<file path="src/rtl/ascon_aead_sequencer_if.sv">
// Bundle of the ASCON AEAD sequencer control, block-stream, tag and
// external-permutation signals. slave = sequencer view, master = host view.
interface ascon_aead_sequencer_if #(
  parameter int RATE = 64
);
  logic             start;
  logic             mode;
  logic             ad_present;
  logic [127:0]     key;
  logic [127:0]     nonce;
  logic [127:0]     tag_in;
  logic             in_valid;
  logic             in_ready;
  logic             in_ad;
  logic             in_last;
  logic [4:0]       in_len;
  logic [RATE-1:0]  in_data;
  logic             out_valid;
  logic [RATE-1:0]  out_data;
  logic [4:0]       out_len;
  logic [127:0]     tag;
  logic             tag_valid;
  logic             auth_ok;
  logic             err;
  logic             busy;
  logic [319:0]     perm_state;
  logic [7:0]       perm_rc;
  logic [319:0]     perm_next;

  modport slave (
    input  start, mode, ad_present, key, nonce, tag_in,
    input  in_valid, in_ad, in_last, in_len, in_data, perm_next,
    output in_ready, out_valid, out_data, out_len,
    output tag, tag_valid, auth_ok, err, busy, perm_state, perm_rc
  );

  modport master (
    output start, mode, ad_present, key, nonce, tag_in,
    output in_valid, in_ad, in_last, in_len, in_data, perm_next,
    input  in_ready, out_valid, out_data, out_len,
    input  tag, tag_valid, auth_ok, err, busy, perm_state, perm_rc
  );
endinterface

</file>
<file path="src/rtl/ascon_aead_sequencer.sv">
// ASCON AEAD mode sequencer: owns the 320-bit state and drives an external
// single-round permutation, one round per cycle.
// Optional feature macro ASCON_TAG_CHECK_EN: in decrypt, compare the computed
// tag with tag_in, report auth_ok and output a zero tag on mismatch.
// Without it auth_ok is tied low, tag_in is ignored and the tag is always shown.
module ascon_aead_sequencer #(
  parameter int A    = 12,
  parameter int B    = 6,
  parameter int RATE = 64
) (
  input  logic                  clk,
  input  logic                  nRST,
  ascon_aead_sequencer_if.slave bus
);
  localparam int RB   = RATE / 8;
  // lsb of the 128-bit window that absorbs the key before finalization
  localparam int KOFF = 320 - RATE - 128;

  localparam logic [2:0] ST_IDLE      = 3'd0;
  localparam logic [2:0] ST_INIT      = 3'd1;
  localparam logic [2:0] ST_AD_WAIT   = 3'd2;
  localparam logic [2:0] ST_AD_PERM   = 3'd3;
  localparam logic [2:0] ST_DATA_WAIT = 3'd4;
  localparam logic [2:0] ST_DATA_PERM = 3'd5;
  localparam logic [2:0] ST_FINAL     = 3'd6;
  localparam logic [2:0] ST_DONE      = 3'd7;

  logic [2:0]      r_state;
  logic [319:0]    r_S;
  logic [3:0]      r_rnd;
  logic            r_mode;
  logic            r_adp;
  logic            r_ad_last;
  logic [127:0]    r_key;
  logic            r_out_valid;
  logic [RATE-1:0] r_out_data;
  logic [4:0]      r_out_len;
  logic [127:0]    r_tag;
  logic            r_tag_valid;
  logic            r_auth_ok;
  logic            r_err;

  logic            w_perm;
  logic [4:0]      w_n;
  logic [3:0]      w_rnum;
  logic            w_last_rnd;
  logic            w_wait;
  logic            w_err;
  logic [RATE-1:0] w_sr;
  logic [RATE-1:0] w_blk;
  logic [319:0]    w_s_acc;
  logic [127:0]    w_tag_calc;

`ifdef ASCON_TAG_CHECK_EN
  logic [127:0]    r_tag_in;
  logic            w_match;
  assign w_match = (w_tag_calc == r_tag_in);
`else
  logic            w_unused_tag_in;
  assign w_unused_tag_in = ^bus.tag_in;
`endif

  // Keep bytes 0..len-1, put 0x80 at byte len, zero the rest (len = RB: no pad byte)
  function automatic logic [RATE-1:0] pad_blk(input logic [RATE-1:0] d, input logic [4:0] len);
    logic [RATE-1:0] p;
    p = '0;
    for (int i = 0; i < RB; i++) begin
      if (i < int'(len))       p[RATE-1-8*i -: 8] = d[RATE-1-8*i -: 8];
      else if (i == int'(len)) p[RATE-1-8*i -: 8] = 8'h80;
    end
    return p;
  endfunction

  // Keep bytes 0..len-1 and zero the rest
  function automatic logic [RATE-1:0] mask_blk(input logic [RATE-1:0] d, input logic [4:0] len);
    logic [RATE-1:0] m;
    m = '0;
    for (int i = 0; i < RB; i++) begin
      if (i < int'(len)) m[RATE-1-8*i -: 8] = d[RATE-1-8*i -: 8];
    end
    return m;
  endfunction

  // Round control: p^n round k uses r = 12-n+k
  assign w_perm     = (r_state == ST_INIT) || (r_state == ST_AD_PERM) ||
                      (r_state == ST_DATA_PERM) || (r_state == ST_FINAL);
  assign w_n        = ((r_state == ST_INIT) || (r_state == ST_FINAL)) ? 5'(A) : 5'(B);
  assign w_rnum     = 4'(5'd12 - w_n + {1'b0, r_rnd});
  assign w_last_rnd = ({1'b0, r_rnd} == (w_n - 5'd1));
  assign w_tag_calc = bus.perm_next[127:0] ^ r_key;

  assign w_wait = (r_state == ST_AD_WAIT) || (r_state == ST_DATA_WAIT);
  assign w_err  = (bus.in_len > 5'(RB)) ||
                  (bus.in_last && (bus.in_len == 5'(RB))) ||
                  ((r_state == ST_DATA_WAIT) && bus.in_ad) ||
                  ((r_state == ST_AD_WAIT) && !bus.in_ad);

  assign bus.in_ready   = w_wait;
  assign bus.busy       = (r_state != ST_IDLE);
  assign bus.perm_state = r_S;
  assign bus.perm_rc    = w_perm ? {4'hF - w_rnum, w_rnum} : 8'h00;
  assign bus.out_valid  = r_out_valid;
  assign bus.out_data   = r_out_data;
  assign bus.out_len    = r_out_len;
  assign bus.tag        = r_tag;
  assign bus.tag_valid  = r_tag_valid;
  assign bus.auth_ok    = r_auth_ok;
  assign bus.err        = r_err;

  // Absorb/squeeze of the presented block: output block and next state
  always_comb begin
    w_sr    = r_S[319 -: RATE];
    w_blk   = mask_blk(w_sr ^ bus.in_data, bus.in_len);
    w_s_acc = r_S;
    if ((r_state == ST_AD_WAIT) || !r_mode)
      w_s_acc[319 -: RATE] = w_sr ^ pad_blk(bus.in_data, bus.in_len);
    else if (bus.in_last)
      w_s_acc[319 -: RATE] = w_sr ^ pad_blk(w_blk, bus.in_len);
    else
      w_s_acc[319 -: RATE] = bus.in_data;
    if ((r_state == ST_DATA_WAIT) && bus.in_last)
      w_s_acc[KOFF +: 128] = w_s_acc[KOFF +: 128] ^ r_key;
  end

  // Sequencer FSM, permutation state and registered outputs
  always_ff @(posedge clk or negedge nRST) begin
    if (!nRST) begin
      r_state     <= ST_IDLE;
      r_S         <= '0;
      r_rnd       <= '0;
      r_mode      <= 1'b0;
      r_adp       <= 1'b0;
      r_ad_last   <= 1'b0;
      r_key       <= '0;
      r_out_valid <= 1'b0;
      r_out_data  <= '0;
      r_out_len   <= '0;
      r_tag       <= '0;
      r_tag_valid <= 1'b0;
      r_auth_ok   <= 1'b0;
      r_err       <= 1'b0;
`ifdef ASCON_TAG_CHECK_EN
      r_tag_in    <= '0;
`endif
    end else begin
      r_out_valid <= 1'b0;
      r_tag_valid <= 1'b0;
      r_auth_ok   <= 1'b0;
      r_err       <= 1'b0;
      case (r_state)
        ST_IDLE: begin
          if (bus.start) begin
            r_S     <= {8'd128, 8'(RATE), 8'(A), 8'(B), 32'h0, bus.key, bus.nonce};
            r_key   <= bus.key;
            r_mode  <= bus.mode;
            r_adp   <= bus.ad_present;
            r_tag   <= '0;
            r_rnd   <= '0;
            r_state <= ST_INIT;
`ifdef ASCON_TAG_CHECK_EN
            r_tag_in <= bus.tag_in;
`endif
          end
        end
        ST_INIT: begin
          r_S   <= bus.perm_next;
          r_rnd <= r_rnd + 4'd1;
          if (w_last_rnd) begin
            r_rnd   <= '0;
            r_S     <= bus.perm_next ^ {192'h0, r_key} ^ {319'h0, !r_adp};
            r_state <= r_adp ? ST_AD_WAIT : ST_DATA_WAIT;
          end
        end
        ST_AD_WAIT, ST_DATA_WAIT: begin
          if (bus.in_valid) begin
            if (w_err) begin
              r_err   <= 1'b1;
              r_S     <= '0;
              r_state <= ST_IDLE;
            end else begin
              r_S <= w_s_acc;
              if (r_state == ST_AD_WAIT) begin
                r_ad_last <= bus.in_last;
                r_state   <= ST_AD_PERM;
              end else begin
                r_out_valid <= 1'b1;
                r_out_data  <= w_blk;
                r_out_len   <= bus.in_len;
                r_state     <= bus.in_last ? ST_FINAL : ST_DATA_PERM;
              end
            end
          end
        end
        ST_AD_PERM: begin
          r_S   <= bus.perm_next;
          r_rnd <= r_rnd + 4'd1;
          if (w_last_rnd) begin
            r_rnd   <= '0;
            r_S     <= bus.perm_next ^ {319'h0, r_ad_last};
            r_state <= r_ad_last ? ST_DATA_WAIT : ST_AD_WAIT;
          end
        end
        ST_DATA_PERM: begin
          r_S   <= bus.perm_next;
          r_rnd <= r_rnd + 4'd1;
          if (w_last_rnd) begin
            r_rnd   <= '0;
            r_state <= ST_DATA_WAIT;
          end
        end
        ST_FINAL: begin
          r_S   <= bus.perm_next;
          r_rnd <= r_rnd + 4'd1;
          if (w_last_rnd) begin
            r_rnd       <= '0;
            r_tag_valid <= 1'b1;
            r_state     <= ST_DONE;
`ifdef ASCON_TAG_CHECK_EN
            r_auth_ok   <= r_mode && w_match;
            r_tag       <= (r_mode && !w_match) ? '0 : w_tag_calc;
`else
            r_tag       <= w_tag_calc;
`endif
          end
        end
        ST_DONE: r_state <= ST_IDLE;
        default: r_state <= ST_IDLE;
      endcase
    end
  end
endmodule

</file>
<file path="src/flat_wrapper.sv">
// flat-port wrapper written by rule: the top's interface ports become plain ports
module ascon_aead_sequencer_flat 
#(
  parameter int A    = 12,
  parameter int B    = 6,
  parameter int RATE = 64
)
  (clk, nRST, bus_start, bus_mode, bus_ad_present, bus_key, bus_nonce, bus_tag_in, bus_in_valid, bus_in_ad, bus_in_last, bus_in_len, bus_in_data, bus_perm_next, bus_in_ready, bus_out_valid, bus_out_data, bus_out_len, bus_tag, bus_tag_valid, bus_auth_ok, bus_err, bus_busy, bus_perm_state, bus_perm_rc);
  ascon_aead_sequencer_if #(.RATE(RATE)) bus_i ();
  input  logic clk;
  input  logic nRST;
  input wire logic [$bits(bus_i.start)-1:0] bus_start;
  input wire logic [$bits(bus_i.mode)-1:0] bus_mode;
  input wire logic [$bits(bus_i.ad_present)-1:0] bus_ad_present;
  input wire logic [$bits(bus_i.key)-1:0] bus_key;
  input wire logic [$bits(bus_i.nonce)-1:0] bus_nonce;
  input wire logic [$bits(bus_i.tag_in)-1:0] bus_tag_in;
  input wire logic [$bits(bus_i.in_valid)-1:0] bus_in_valid;
  input wire logic [$bits(bus_i.in_ad)-1:0] bus_in_ad;
  input wire logic [$bits(bus_i.in_last)-1:0] bus_in_last;
  input wire logic [$bits(bus_i.in_len)-1:0] bus_in_len;
  input wire logic [$bits(bus_i.in_data)-1:0] bus_in_data;
  input wire logic [$bits(bus_i.perm_next)-1:0] bus_perm_next;
  output wire logic [$bits(bus_i.in_ready)-1:0] bus_in_ready;
  output wire logic [$bits(bus_i.out_valid)-1:0] bus_out_valid;
  output wire logic [$bits(bus_i.out_data)-1:0] bus_out_data;
  output wire logic [$bits(bus_i.out_len)-1:0] bus_out_len;
  output wire logic [$bits(bus_i.tag)-1:0] bus_tag;
  output wire logic [$bits(bus_i.tag_valid)-1:0] bus_tag_valid;
  output wire logic [$bits(bus_i.auth_ok)-1:0] bus_auth_ok;
  output wire logic [$bits(bus_i.err)-1:0] bus_err;
  output wire logic [$bits(bus_i.busy)-1:0] bus_busy;
  output wire logic [$bits(bus_i.perm_state)-1:0] bus_perm_state;
  output wire logic [$bits(bus_i.perm_rc)-1:0] bus_perm_rc;
  assign bus_i.start = bus_start;
  assign bus_i.mode = bus_mode;
  assign bus_i.ad_present = bus_ad_present;
  assign bus_i.key = bus_key;
  assign bus_i.nonce = bus_nonce;
  assign bus_i.tag_in = bus_tag_in;
  assign bus_i.in_valid = bus_in_valid;
  assign bus_i.in_ad = bus_in_ad;
  assign bus_i.in_last = bus_in_last;
  assign bus_i.in_len = bus_in_len;
  assign bus_i.in_data = bus_in_data;
  assign bus_i.perm_next = bus_perm_next;
  assign bus_in_ready = bus_i.in_ready;
  assign bus_out_valid = bus_i.out_valid;
  assign bus_out_data = bus_i.out_data;
  assign bus_out_len = bus_i.out_len;
  assign bus_tag = bus_i.tag;
  assign bus_tag_valid = bus_i.tag_valid;
  assign bus_auth_ok = bus_i.auth_ok;
  assign bus_err = bus_i.err;
  assign bus_busy = bus_i.busy;
  assign bus_perm_state = bus_i.perm_state;
  assign bus_perm_rc = bus_i.perm_rc;
  ascon_aead_sequencer #(.A(A), .B(B), .RATE(RATE)) u_core (.clk(clk), .nRST(nRST), .bus(bus_i));
endmodule
</file>
<file path="config.mk">
export PLATFORM = ihp-sg13g2
export DESIGN_NAME = ascon_aead_sequencer_flat
export DESIGN_NICKNAME = d
export VERILOG_FILES = /design/src/rtl/ascon_aead_sequencer_if.sv /design/src/rtl/ascon_aead_sequencer.sv /design/src/flat_wrapper.sv
export SDC_FILE = /design/constraint.sdc
export NUM_CORES = 2
export LEC_CHECK = 0
export BUFFER_PORTS_ARGS = -buffer_cell sg13g2_buf_4
export CELL_PAD_IN_SITES_DETAIL_PLACEMENT = 0
export CELL_PAD_IN_SITES_GLOBAL_PLACEMENT = 1
export CORE_ASPECT_RATIO = 0.9
export CORE_MARGIN = 24
export CORE_UTILIZATION = 45
export CTS_CLUSTER_SIZE = 5
export DETAILED_ROUTE_END_ITERATION = 8
export PLACE_DENSITY = 0.94
export SLEW_MARGIN = 10
export SYNTH_ARGS = -nofsm -noshare
export SYNTH_HDL_FRONTEND = slang
export SYNTH_SLANG_ARGS = --single-unit
export TNS_END_PERCENT = 20
</file>
<file path="constraint.sdc">
create_clock -name clk -period 3.9 [get_ports clk]
set_input_delay 1.17 -clock clk [delete_from_list [all_inputs] [get_ports clk]]
set_output_delay 1.17 -clock clk [all_outputs]
set_load 0.02 [all_outputs]
</file>
Yosys cells after proc, flatten, opt, wreduce, memory -nomap -nowiden
Cells that the tools add are included.
{"block": "word_totals", "register_bits": 658, "input_bits": 781, "output_inout_bits": 531, "wordCells": 191}
{"block": "classes", "n_addsub": 5, "n_lt_le_gt_ge": 9, "n_eq_ne": 24, "mux": 94, "bitwise": 10, "reduce_logical": 34}
{"cell": "$mux 320", "n": 5}
{"cell": "$pmux 320 s5", "n": 1}
{"cell": "$xor 320x1->320", "n": 2}
{"cell": "$mux 8", "n": 57}
{"cell": "$mux 128", "n": 3}
{"cell": "$xor 320x128->320", "n": 1}
{"cell": "$pmux 128 s2", "n": 1}
{"cell": "$xor 128x128->128", "n": 2}
{"cell": "$xor 64x64->64", "n": 3}
{"cell": "$mux 64", "n": 2}
{"cell": "$mux 3", "n": 10}
{"cell": "$pmux 3 s7", "n": 1}
{"cell": "$eq 4x5->1 const A", "n": 4}
{"cell": "$lt 3x5->1 const A", "n": 4}
{"cell": "$reduce_and 4->1", "n": 4}
{"cell": "$eq 3x3->1 const B", "n": 4}
{"cell": "$mux 4", "n": 3}
{"cell": "$eq 3x5->1 const A", "n": 2}
{"cell": "$lt 1x5->1 const A", "n": 2}
{"cell": "$lt 2x5->1 const A", "n": 2}
{"cell": "$ne 2x1->1 const B", "n": 5}
{"cell": "$logic_or 1x1->1", "n": 9}
{"cell": "$mux 1", "n": 9}
{"cell": "$pmux 4 s2", "n": 1}
{"cell": "other kinds (26)", "n": 39}

Longest topological paths before layout
{"block": "logic_depth", "ltp_word": 11, "depth_mapped": 13, "ltp_nobuf": 6}

Worst setup path after synthesis
No wires, ideal clock.
{"block": "synth_path", "path_type": "input port to flip-flop", "start": "input port bus_in_len[2]", "end": "register u_core.r_out_data[32], in the netlist u_core.bus.out_data[32]", "setup_ns": 0.119, "t_arrival_ns": 2.320, "required_ns": 3.781, "setup_slack_ns": 1.461, "cell_stages": 10, "path_buffers": 5, "path_cell_list": "buf_8 or4_1 a21oi_2 and2_1 buf_8 nand4_1 buf_8 buf_16 buf_16 a21o_1"}
{"block": "synth_via", "elab_chain_len": 7, "word_cells_on_any_way": 10, "classes_between": "order compare (2); eq/ne (1); mux (1); bitwise (1); reduce/logical (5)"}
{"element": "start, declared", "line_no": "flat_wrapper.sv:21", "text": "input wire logic [$bits(bus_i.in_len)-1:0] bus_in_len;"}
{"element": "branches (longest 7 deep; another with $gt 5x4->1)"}
{"element": "end signal, assigned", "line_no": "ascon_aead_sequencer.sv:187", "text": "r_out_data <= w_blk;"}
{"element": "end, declared", "line_no": "ascon_aead_sequencer.sv:36", "text": "logic [RATE-1:0] r_out_data;"}
Several ways; the timed one is not identified.
A chain may end at the register's enable or synchronous reset.

Worst setup path after layout
{"block": "layout_path", "start": "register u_core.r_state[2]", "end": "output port bus_perm_rc[3]"}
{"block": "layout_via", "elab_chain_len": 6, "word_cells_on_any_way": 12, "classes_between": "add/sub (2); eq/ne (4); mux (2); reduce/logical (4)"}
{"element": "start, declared", "line_no": "ascon_aead_sequencer.sv:28", "text": "logic [2:0] r_state;"}
{"element": "start signal, assigned", "line_no": "ascon_aead_sequencer.sv:171", "text": "r_state <= r_adp ? ST_AD_WAIT : ST_DATA_WAIT;"}
{"element": "start signal, assigned", "line_no": "ascon_aead_sequencer.sv:189", "text": "r_state <= bus.in_last ? ST_FINAL : ST_DATA_PERM;"}
{"element": "start signal, assigned", "line_no": "ascon_aead_sequencer.sv:200", "text": "r_state <= r_ad_last ? ST_DATA_WAIT : ST_AD_WAIT;"}
{"element": "$eq 3x1->1 / $eq 3x3->1 (equally long branches)", "line_no": "ascon_aead_sequencer.sv:85, ascon_aead_sequencer.sv:87, ascon_aead_sequencer.sv:86"}
{"element": "$logic_or 1x1->1", "line_no": "ascon_aead_sequencer.sv:87", "text": "assign w_n = ((r_state == ST_INIT) || (r_state == ST_FINAL)) ? 5'(A) : 5'(B);"}
{"element": "$mux 4", "line_no": "ascon_aead_sequencer.sv:87"}
{"element": "$sub 4x4->4", "line_no": "ascon_aead_sequencer.sv:88", "text": "assign w_rnum = 4'(5'd12 - w_n + {1'b0, r_rnd});"}
{"element": "$add 4x4->4", "line_no": "ascon_aead_sequencer.sv:88"}
{"element": "$mux 8 (*)", "line_no": "ascon_aead_sequencer.sv:101", "text": "assign bus.perm_rc = w_perm ? {4'hF - w_rnum, w_rnum} : 8'h00;"}
{"element": "end, declared", "line_no": "flat_wrapper.sv:34", "text": "output wire logic [$bits(bus_i.perm_rc)-1:0] bus_perm_rc;"}
Mark *: on every way between the ends. The rest lies on a longest branch, timed or not.

==> summary.md <==
| Metric | Value |
|---|---|
| Status | `complete, but fails checks` |
| Failing checks | `fanout limit` |
| DR iter-0 viols | `3,335` |
| Worst Path Buf+Inv | `5` |
| Period utilization | `0.802` |
| Number of global-route vias before repair | `37,800` |
| FILL cells | `7,375` |
| Register area | `32,200 um2` |
| Initial core utilization | `0.458` |
| Synthesized Nets | `4,873` |
| Hold path start | `u_core.bus.out_len[4]` |
| Global route overflow | `0` |
| Crit-path max cell delay | `0.26 ns` |
| Worst-Margin Slew | `0.933 ns` |
| Area Growth Syn to Fin | `34.3%` |
| Hold-fix buffers, CTS | `0` |
| First-pass GRT wire length | `339,000 um` |
| Startpoint types | `flop` |
| Clock H-tree levels | `5` |
| Post-synthesis register bit count | `658` |
| HP Class | `reg2reg` |
| Post-synthesis sequential area ratio | `0.464` |
| Worst vdd ir | `8.14 mV` |
| Max_slew headroom | `0.628` |
| Root Buffer | `buf_16` |
| TritonCTS clock tree | `built` |
| CP endpoint kind | `primary output` |
| CTS sink count | `658` |
| Power per cell area | `410 nW/um2` |
| Hold Path Sink | `u_core.bus.out_len[4]` |
| Row Count | `97` |
| RR Startpoint | `u_core.r_state[2]` |
| CTS clk-pin slew, worst paths | `0.02 ns` |
| Max-fanout violation count | `1` |
| Mux cell area share after synthesis | `0.0402` |
| CP Max Fanout | `8` |
| Xor/xnor share of the synthesized area | `0.0422` |
| R2R Setup Slk | `1.10 ns` |
| CP cell instances | `buf_1 -> buf_1 -> buf_1 -> inv_1 -> nor2_1 -> a22oi_1 -> nand2b_1 -> o21ai_1 -> buf_4` |
| Final hold violation count | `0` |
| Die area | `195,000 um2` |
| Share of layout cells above drive strength 1 | `0.268` |
| Final Wtd Congestion | `0.676` |
| Most used flip-flop cell after synthesis | `dfrbpq_1` |
| # Taps | `0` |
| Critical path arrival | `1.96 ns` |
| Unrepaired setup endpoints after global routing | `false` |
| Yosys warning total | `1` |
| Clock buffer depth | `4` |
| Buffers on Ports | `1,182` |
| Final Max Tran Viols | `0` |
| Die X | `462 um` |
| Final Setup Violations | `0` |
| CP top delay family | `buffers and inverters` |
| Multi-input gate area | `30,800 um2` |
| R2R Path End | `u_core.bus.tag[94]` |
| Die height | `421 um` |
| WP data required | `2.73 ns` |
| Cell variety after synth | `36` |
| Post-CTS setup buffer count | `0` |
| Post-synthesis cell count | `4,092` |
| Avg Inst Size Synth | `17.0 um2` |
| Pleak | `4540 nW` |
| Largest net degree at the start of global routing | `17` |
| Avg WL per Cell | `44.7 um` |
| Initial antenna violation count | `0` |
| Vias/cell | `7.01` |
| Critical path class | `reg2out` |
| Worst-case reg-to-reg path depth | `8` |
| Total track usage | `0.157` |
| TritonCTS Buffers | `181` |
| Crit path top cell by count | `buf_1` |
| Mapped cell area | `69,500 um2` |
| Post-route ant nets | `0` |
| DR pass1 iterations | `5` |
| Clock Latency Late Sink | `0.41 ns` |
| Complex-gate fraction of the synthesized area | `0.231` |
| Vias | `38,700` |
| Hold path depth | `1` |
| CP startpoint | `u_core.r_state[2]` |
| Core ar. | `152,000 um2` |
| Final core utilization | `0.615` |
| Achievable Freq | `0.320 GHz` |
| Residual DRC | `0` |
| Overall power | `38.3 mW` |
| Number of nets in the layout | `6,299` |
| Post-CTS Resized | `0` |
| Final setup TNS | `0 ns` |
| Final WL | `247,000 um` |
| Critical-path top delay cell | `dfrbpq_1` |
| Simple-gate portion of the synthesized area | `0.130` |
| Number of diodes | `0` |
| Num ports | `1,312` |
| DP HPWL | `204,000 um` |
| Clock Skew | `0.0151 ns` |
| Largest family of logic cells by synthesized area | `compound AO/OA/AOI/OAI gates` |
| Max cap viols | `0` |
| Minimum clock period | `3.13 ns` |
==> power breakdown <==
part	internal, mW	switching (mW)	total, mW
combinational	6.02	7.52	13.5
sequential	13.2	1.94	15.1
clock	6.88	2.75	9.64
total	26.1	12.2	38.3
==> cell type report <==
| cell class | instances | share of cell area |
|---|---|---|
| flip-flops and latches | 658 | 0.345 |
| multi-input cells | 2858 | 0.330 |
| repair buffers | 1774 | 0.232 |
| clock buffers | 185 | 0.0899 |
| inverters | 44 | 0.00256 |
| clock inverters | 1 | 0.0000777 |
| tie cells | 1 | 0.0000777 |
==> layer usage <==
layer | global-route usage | up-vias | routed length, um
Metal4 | 0.00951 | 49 | 15500
Metal1 | - | 17900 | -
Metal5 | 0.00138 | - | 817
Metal2 | 0.356 | 18800 | 112000
Metal3 | 0.270 | 1882 | 118000
==> cells in the final DEF (no fill, tap or decap), types with 7 or more instances in the layout <==
master    Yosys  layout
buf_4        77    1187
a21oi_1     734     734
dfrbpq_1    658     658
buf_1       230     553
o21ai_1     268     268
a21o_1      226     226
xnor2_1     195     195
nand2_1     193     193
buf_16       15     185
nor2_1      178     178
a22oi_1     166     166
mux2_1      154     154
a221oi_1    154     154
nor2b_1     148     148
nand3b_1    138     138
nand3_1      68      68
nor3_2       64      64
nand2b_1     48      48
inv_1        44      44
and2_1       40      40
buf_2       151      26
nor3_1       19      19
nand4_1      17      17
or3_1        13      13
buf_8        58       8
or2_1         7       7
xor2_1        7       7
==> synth_stat cells, types with 17 or more instances <==
| cell type | instances | share of area |
|---|---|---|
| and2_1 | 40 | 0.0052 |
| nor2_1 | 178 | 0.019 |
| buf_2 | 151 | 0.020 |
| mux2_1 | 154 | 0.040 |
| nand3b_1 | 138 | 0.025 |
| o21ai_1 | 268 | 0.035 |
| nor3_2 | 64 | 0.015 |
| nand3_1 | 68 | 0.0089 |
| inv_1 | 44 | 0.0034 |
| nand2b_1 | 48 | 0.0063 |
| buf_1 | 230 | 0.024 |
| nand4_1 | 17 | 0.0027 |
| nor2b_1 | 148 | 0.019 |
| dfrbpq_1 | 658 | 0.46 |
| nand2_1 | 193 | 0.020 |
| a21oi_1 | 734 | 0.096 |
| buf_4 | 77 | 0.016 |
| a221oi_1 | 154 | 0.032 |
| a22oi_1 | 166 | 0.026 |
| xnor2_1 | 195 | 0.041 |
| buf_8 | 58 | 0.020 |
| nor3_1 | 19 | 0.0025 |
| a21o_1 | 226 | 0.041 |
==> worst max-delay path by stage <==
stage | endpoint | slack, ns | cells after the start
after global placement | u_core.bus.perm_state[140] | 0.72 | 11
after CTS | bus_perm_rc[3] | 0.74 | 9
after detailed placement | u_core.bus.perm_state[143] | 0.64 | 11
final | bus_perm_rc[3] | 0.77 | 9
after floorplan | u_core.bus.out_data[32] | 1.46 | 10
after global routing | bus_perm_rc[7] | 0.61 | 10
==> cells by family (layout without fill, tap and decap cells) <==
kind of cell	after synthesis	after routing
AOI/OAI and AO/OA	1550	1550
and+or+nand+nor	952	952
DFF	658	658
buffers and inverters	575	2004
xor gates and xnor gates	202	202
muxes	154	154
other	1	1
==> state kept, by name, indices dropped and copies added, names as in the netlist <==
signal,count
u_core.r_key,128
u_core.r_rnd,4
u_core.bus.out_data,64
u_core.bus.out_valid,1
u_core.bus.tag,128
u_core.r_adp,1
u_core.bus.tag_valid,1
u_core.r_mode,1
u_core.bus.perm_state,320
u_core.bus.out_len,5
u_core.bus.err,1
u_core.r_state,3
u_core.r_ad_last,1
==> per-stage QoR <==
| stage | hold slack (ns) | area [um2] | setup slack, ns | cells |
|---|---|---|---|---|
| 2_1_floorplan | 0.318 | 69500 | 1.46 | 4092 |
| 3_3_place_gp | 0.268 | 85000 | 0.716 | 5334 |
| 3_5_place_dp | 0.273 | 85000 | 0.638 | 5335 |
| 4_1_cts | 0.280 | 93400 | 0.739 | 5521 |
| 5_1_grt | 0.285 | 93400 | 0.612 | 5521 |
| 6_report | 0.282 | 93400 | 0.774 | 5521 |
No activity file was read; power rests on OpenSTA's default activity.
